[src/rtl/pll_lock_supervisor.sv]
// Sequences an EHXPLLL from the reference-clock side: pulses PLL RST, qualifies the
// asynchronous LOCK signal and releases the system reset only after sustained lock.
module pll_lock_supervisor #(
  parameter int unsigned STABLE_CYCLES  = 4800,
  parameter int unsigned RST_CYCLES     = 48,
  parameter int unsigned TIMEOUT_CYCLES = 480000,
  parameter int unsigned CNT_W          = 20
) (
  input  logic       clkin,
  input  logic       rst,
  input  logic       locked_in,
  input  logic       clr_flags,
  output logic       pll_rst,
  output logic       sys_rst,
  output logic       ready,
  output logic [3:0] retry_count,
  output logic       lock_lost
);

  typedef enum logic [1:0] {
    S_RESET_PLL = 2'd0,
    S_WAIT_LOCK = 2'd1,
    S_STABLE    = 2'd2,
    S_RUN       = 2'd3
  } state_e;

  localparam logic [CNT_W-1:0] RST_LAST     = CNT_W'(RST_CYCLES - 1);
  localparam logic [CNT_W-1:0] TIMEOUT_LAST = CNT_W'(TIMEOUT_CYCLES - 1);
  localparam logic [CNT_W-1:0] STABLE_LAST  = CNT_W'(STABLE_CYCLES - 1);

  state_e           state_q, state_d;
  logic [CNT_W-1:0] cnt_q, cnt_d;
  logic             sync1_q, lock_s_q;
  logic [3:0]       retry_q, retry_d;
  logic             lost_q, lost_d;
  logic             retry_inc_s;
  logic             lost_set_s;

  // LOCK is asynchronous to clkin; two flops before anything looks at it.
  always_ff @(posedge clkin or posedge rst) begin
    if (rst) begin
      sync1_q  <= 1'b0;
      lock_s_q <= 1'b0;
    end else begin
      sync1_q  <= locked_in;
      lock_s_q <= sync1_q;
    end
  end

  // State, shared counter and diagnostic registers.
  always_ff @(posedge clkin or posedge rst) begin
    if (rst) begin
      state_q <= S_RESET_PLL;
      cnt_q   <= '0;
      retry_q <= 4'd0;
      lost_q  <= 1'b0;
    end else begin
      state_q <= state_d;
      cnt_q   <= cnt_d;
      retry_q <= retry_d;
      lost_q  <= lost_d;
    end
  end

  // Next-state logic; lock takes priority over the timeout in WAIT_LOCK.
  always_comb begin
    state_d     = state_q;
    retry_inc_s = 1'b0;
    lost_set_s  = 1'b0;
    case (state_q)
      S_RESET_PLL: begin
        if (cnt_q == RST_LAST) state_d = S_WAIT_LOCK;
        else                   state_d = S_RESET_PLL;
      end
      S_WAIT_LOCK: begin
        if (lock_s_q) begin
          state_d = S_STABLE;
        end else if (cnt_q == TIMEOUT_LAST) begin
          state_d     = S_RESET_PLL;
          retry_inc_s = 1'b1;
        end else begin
          state_d = S_WAIT_LOCK;
        end
      end
      S_STABLE: begin
        if (!lock_s_q)                state_d = S_WAIT_LOCK;
        else if (cnt_q == STABLE_LAST) state_d = S_RUN;
        else                          state_d = S_STABLE;
      end
      S_RUN: begin
        if (!lock_s_q) begin
          state_d    = S_RESET_PLL;
          lost_set_s = 1'b1;
        end else begin
          state_d = S_RUN;
        end
      end
      default: state_d = S_RESET_PLL;
    endcase

    if (state_d != state_q) cnt_d = '0;
    else                    cnt_d = cnt_q + CNT_W'(1);

    if (retry_inc_s && (retry_q != 4'd15)) retry_d = retry_q + 4'd1;
    else                                   retry_d = retry_q;

    // A new lock loss outranks a clear request in the same cycle.
    if (lost_set_s)     lost_d = 1'b1;
    else if (clr_flags) lost_d = 1'b0;
    else                lost_d = lost_q;
  end

  // Outputs depend only on registered state.
  always_comb begin
    pll_rst     = (state_q == S_RESET_PLL);
    sys_rst     = (state_q != S_RUN);
    ready       = (state_q == S_RUN);
    retry_count = retry_q;
    lock_lost   = lost_q;
  end

endmodule
[config.mk]
export PLATFORM = ihp-sg13g2
export DESIGN_NAME = pll_lock_supervisor
export DESIGN_NICKNAME = d
export VERILOG_FILES = /design/src/rtl/pll_lock_supervisor.sv
export SDC_FILE = /design/constraint.sdc
export NUM_CORES = 1
export LEC_CHECK = 0
export BUFFER_PORTS_ARGS = -buffer_cell sg13g2_buf_2
export CAP_MARGIN = 20
export CORE_UTILIZATION = 40
export DETAILED_ROUTE_END_ITERATION = 7
export GPL_TIMING_DRIVEN = 1
export PLACE_DENSITY = 0.57
export RECOVER_POWER = 25
export REMOVE_ABC_BUFFERS = 1
export SYNTH_ARGS = -nofsm -noshare
export SYNTH_HDL_FRONTEND = slang
export SYNTH_SLANG_ARGS = --single-unit
[constraint.sdc]
create_clock -name clkin -period 1.4 [get_ports clkin]
set_input_delay 0.28 -clock clkin [delete_from_list [all_inputs] [get_ports clkin]]
set_output_delay 0.28 -clock clkin [all_outputs]
set_load 0.05 [all_outputs]
==> flow_summary.json, run 1 <==
{
  "status": "completed",
  "overflow": 0,
  "grt_pass1_vias": 1120,
  "root_buffer": "buf_4",
  "grt_max_degree": 9,
  "critical_path_class": "flip-flop to flip-flop",
  "yosys_warnings": 1,
  "clk_pin_slew_ps": 40,
  "slew_headroom_pct": 88.39,
  "crit_chain": "nand4_1 > buf_2 > nor4_2 > nand4_1 > nor3_2 > xor2_1",
  "synthSimpleGateAreaFrac_pct": 28.08,
  "drt-total-wl_um": 3738,
  "gp_congestion": 0.4651,
  "crit_slowest_cell": "dfrbpq_1",
  "port_buffers": 11,
  "clockBufferDepth": 2,
  "cpPeakStageDelay_ps": 220,
  "ant_nets": 0,
  "wl_per_cell_um": 21.00,
  "synth_seq_cells": 29,
  "synth.cell_area_um2": 2591,
  "drive_above_1_share_pct": 15.73,
  "die_area_um2": 13340,
  "cp_common_cell": "nand4_1",
  "io_pins": 12,
  "clk_latency_ps": 210,
  "finalHoldViolations": 0,
  "syn_area_per_cell_um2": 17.75,
  "worstPathArrival_ps": 1350,
  "fin_crit_sh_pct": 89.36,
  "grt_usage_pct": 4.394,
  "yosys-top-cells-area": "dfrbpq_1, nor2_1, xor2_1",
  "core_um2": 6060,
  "period_minus_slack_ps": 1251,
  "cp.required_ps": 1490,
  "synth_compound_area_share_pct": 1.888,
  "fmax_mhz": 799.3,
  "synth-xor-area-share_pct": 12.33,
  "synthCells": 146,
  "cts_num_sinks": 29,
  "cp_max_fo": 8,
  "synthTopCellsByCount": "nor2_1, dfrbpq_1, xor2_1",
  "drv_slew": 0,
  "multi_input_area_um2": 1118,
  "rsz0062_at_grt": "true",
  "placed_cell_area_um2": 2740,
  "end_kind": "flip-flop",
  "synthToLayoutAreaGrowth_pct": 12.61,
  "synthMostInstantiatedCell": "nor2_1",
  "final_cell_area_um2": 2918,
  "timing.hold.ws_ps": 153.7,
  "dr.pass1.iters": 4,
  "cts.htree.levels": 3,
  "drt_iter0_markers": 38,
  "critPathLaunchType": "flip-flop",
  "drc": 0,
  "num_vias": 1059,
  "ys.flop_type": "dfrbpq_1",
  "dpl.hpwl_um": 2787,
  "fin_skew_ps": 2.258,
  "via_per_inst": 5.949,
  "fp-row-count": 20,
  "drv_fanout": 0,
  "regArea_um2": 1421,
  "hold_path_class": "input pin to flip-flop",
  "synth_mux_area_share_pct": 0,
  "cts_buffers": 9,
  "synth-seq-area-share_pct": 54.83,
  "worst_pin_slew_ps": 291.1,
  "grt_pass1_wl_um": 6516,
  "die_w_um": 115.5,
  "start_util_pct": 42.75,
  "place_ws_ps": 109.3,
  "yosysTopAreaCell": "dfrbpq_1",
  "nets": 181,
  "synth_top_area_share_pct": 54.83,
  "layout_setup_ws_ps": 148.9,
  "leakage_nw": 206.9,
  "setup_viol": 0,
  "synthDistinctLibCells": 25,
  "taps": 0,
  "die_y_um": 115.5,
  "ir_worst_vdd_uv": 3299,
  "fillers": 362,
  "diodes": 0,
  "drv_cap": 0,
  "p_total_mw": 1.698,
  "synth_comb_area_leader": "simple AND/OR/NAND/NOR gates",
  "tritoncts": "done",
  "antenna_found_initial": 0,
  "p_per_area_nw_per_um2": 581.8
}
area by class of cell:
cell class,instances,area share (%)
flip-flops and latches,29,48.69
multi-input cells,107,38.31
repair buffers,24,6.841
clock buffers,9,4.478
inverters,6,1.119
clock inverters,3,0.5597
through the flow:
step           cells  utilization (%)  setup TNS, ps
2_1_floorplan    142                -              0
3_3_place_gp     165            45.21              0
3_5_place_dp     165            45.21              0
4_1_cts          177            47.63              0
5_1_grt          178            48.14         -30.54
6_report         178            48.14              0
worst max-delay path, delay by kind of cell, from the launching register on:
| family | cells | cell delay [ps] |
|---|---|---|
| DFF | 1 | 220 |
| and+or+nand+nor | 4 | 630 |
| buffers and inverters | 1 | 150 |
| xor gates and xnor gates | 1 | 110 |
state kept, by name, indices dropped and copies added, names as in the netlist:
signal	cells
state_q	2
lock_lost	1
retry_count	4
lock_s_q	1
sync1_q	1
cnt_q	20
worst paths after layout:
path	start	to	slack, ps	cells past startpoint
setup / recovery	cnt_q[0]$_DFF_PP0_	retry_count[2]$_DFFE_PP0P_	150	6
hold / removal	locked_in	sync1_q$_DFF_PP0_	150	1
setup reg to reg	cnt_q[0]$_DFF_PP0_	retry_count[2]$_DFFE_PP0P_	150	6
hold reg to reg	sync1_q$_DFF_PP0_	lock_s_q$_DFF_PP0_	200	0
max in group asynchronous	rst	lock_s_q$_DFF_PP0_	700	4
min in group asynchronous	rst	cnt_q[15]$_DFF_PP0_	380	2
timing repair:
action                                 4_1_cts  5_1_grt
setup buffers                                0        1
resized for setup                            0        3
hold buffers                                 0        0
endpoints found under the hold margin        0        0
setup endpoints to repair                    0       17
cell usage in the layout, fill, tap and decap left out:
cell / n
a21oi_1: 2
inv_1: 9
nand3b_1: 1
or3_1: 2
nor2b_1: 2
nor3_1: 2
buf_1: 10
and4_1: 1
a22oi_1: 2
buf_2: 14
nand2b_1: 5
nand3_1: 8
dfrbpq_1: 29
nand2_1: 11
nor2_1: 30
nor3_2: 2
or4_1: 2
buf_4: 9
o21ai_1: 1
nor4_1: 1
and3_1: 1
nor4_2: 3
xnor2_1: 10
nand4_1: 7
and2_1: 2
xor2_1: 12
cell families (layout without fill, tap and decap cells):
logic type                Yosys count  after routing
xor gates and xnor gates           22             22
DFF                                29             29
buffers and inverters              10             42
and+or+nand+nor                    80             80
AOI/OAI and AO/OA                   5              5
power breakdown:
group	switching [mW]	total (mW)	internal, mW
Combinational	0.0333	0.0646	0.0313
Clock	0.194	0.435	0.241
Sequential	0.0240	1.20	1.17
per-layer routing:
metal	track usage, %	up-vias	wire [µm]
Metal1	-	573	-
Metal3	7.676	12	1828
Metal2	10.12	474	1863
Metal5	0	-	0
Metal4	0.07003	0	46
Note: power is estimated with default switching activity, not from simulation.
==> inputs of run 2 (changes only) <==
CTS_CLUSTER_SIZE = 6   (was default)
MAX_ROUTING_LAYER = Metal4   (was default)
==> flow_summary.json, run 2 (same netlist as run 1, synthesis figures left out) <==
{
  "status": "completed",
  "p_per_area_nw_per_um2": 582.2,
  "drt_iter0_markers": 41,
  "cts_num_sinks": 29,
  "grt_pass1_vias": 1143,
  "core_um2": 6060,
  "final_cell_mix": "nor2_1, dfrbpq_1, buf_2, xor2_1, nand2_1",
  "critical_path_class": "flip-flop to flip-flop",
  "grt_pass1_wl_um": 6523,
  "place_ws_ps": 109.3,
  "wl_per_cell_um": 21.21,
  "grt_usage_pct": 6.139,
  "die_w_um": 115.5,
  "ir_worst_vdd_uv": 3294,
  "drc": 0,
  "tritoncts": "done",
  "synthToLayoutAreaGrowth_pct": 12.61,
  "stdcell_count": 178,
  "num_vias": 1070,
  "drv_cap": 0,
  "setup_tns_ps": 0,
  "gp_congestion": 0.5745,
  "cts_buffers": 9,
  "cpPeakStageDelay_ps": 220,
  "port_buffers": 11,
  "crit_slowest_cell": "dfrbpq_1",
  "worst_pin_slew_ps": 285.0,
  "taps": 0,
  "rsz0062_at_grt": "true",
  "p_total_mw": 1.699,
  "drv_fanout": 0,
  "fin_crit_sh_pct": 89.54,
  "largest_reg_flops": 20,
  "startpoint": "cnt_q[0]$_DFF_PP0_",
  "fmax_mhz": 797.8,
  "die_area_um2": 13340,
  "drt-total-wl_um": 3775,
  "clk_pin_slew_ps": 40,
  "worstHoldStart": "locked_in",
  "drive_above_1_share_pct": 15.73,
  "utilization_pct": 48.14,
  "antenna_found_initial": 0,
  "die_y_um": 115.5,
  "cpLargestDelayFamily": "simple AND/OR/NAND/NOR gates",
  "diodes": 0,
  "path_buf_inv": 1,
  "r2r-start": "cnt_q[0]$_DFF_PP0_",
  "place_inst": 165,
  "period_minus_slack_ps": 1253,
  "root_buffer": "buf_4",
  "start_util_pct": 42.75,
  "fin_skew_ps": 2.450,
  "fp-row-count": 20,
  "hold_path_class": "input pin to flip-flop",
  "placed_cell_area_um2": 2740,
  "overflow": 0,
  "io_pins": 12,
  "regArea_um2": 1421,
  "cp.required_ps": 1480,
  "cts.htree.levels": 3,
  "drv_slew": 0,
  "finalHoldViolations": 0,
  "timing.hold.ws_ps": 152.4,
  "layout_commonest_cell": "nor2_1",
  "slew_headroom_pct": 88.63,
  "fillers": 362,
  "largest-register": "cnt_q",
  "multi_input_area_um2": 1118,
  "end_kind": "flip-flop",
  "layout_setup_ws_ps": 146.5,
  "clk_latency_ps": 210,
  "cp_common_cell": "nand4_1",
  "cp_max_fo": 8,
  "ant_nets": 0,
  "dr.pass1.iters": 4,
  "via_per_inst": 6.011,
  "nets": 181,
  "ctsHoldBuffers": 0,
  "worstPathArrival_ps": 1340,
  "crit_chain": "nand4_1 > buf_2 > nor4_2 > nand4_1 > nor2_1 > xnor2_1",
  "leakage_nw": 206.9,
  "clockBufferDepth": 2,
  "critPathLaunchType": "flip-flop",
  "final_cell_area_um2": 2918,
  "dpl.hpwl_um": 2787,
  "setup_viol": 0,
  "grt_max_degree": 9
}
==> run 2: cell counts in the layout (fill, tap and decap cells not counted) <==
No cell type changed its count.
==> run 2: cell type report <==
class                           instances  area share (%)
Multi-Input combinational cell        107           38.31
Clock buffer                            9           4.478
Inverter                                6           1.119
Clock inverter                          3          0.5597
Sequential cell                        29           48.69
Timing Repair Buffer                   24           6.841
==> run 2: report_power, final <==
part | total (mW) | internal, mW | switching (mW)
logic | 0.0647 | 0.0313 | 0.0334
registers | 1.20 | 1.17 | 0.0239
clock network | 0.436 | 0.241 | 0.195
total | 1.70 | 1.45 | 0.253
==> run 2: path summary, 6_finish.rpt <==
path                                              endpoint  slack, ps  cells after the start
worst max register to register  retry_count[1]$_DFFE_PP0P_        150                      6
worst min register to register          lock_s_q$_DFF_PP0_        200                      0
worst min-delay path                     sync1_q$_DFF_PP0_        150                      1
min in group asynchronous              cnt_q[15]$_DFF_PP0_        380                      2
max in group asynchronous               lock_s_q$_DFF_PP0_        700                      4
worst max-delay path            retry_count[1]$_DFFE_PP0P_        150                      6
==> run 2: repair_timing <==
action / in CTS / in global routing
setup buffers: 0 / 1
resized for setup: 0 / 3
endpoints found under the setup margin: 0 / 15
==> run 2: routing by layer <==
metal	track usage, %	wire length, µm	up-vias
Metal1	-	-	572
Metal2	10.64	1904	485
Metal3	7.309	1834	13
Metal4	0.07003	36	0
Metal5	-	0	-
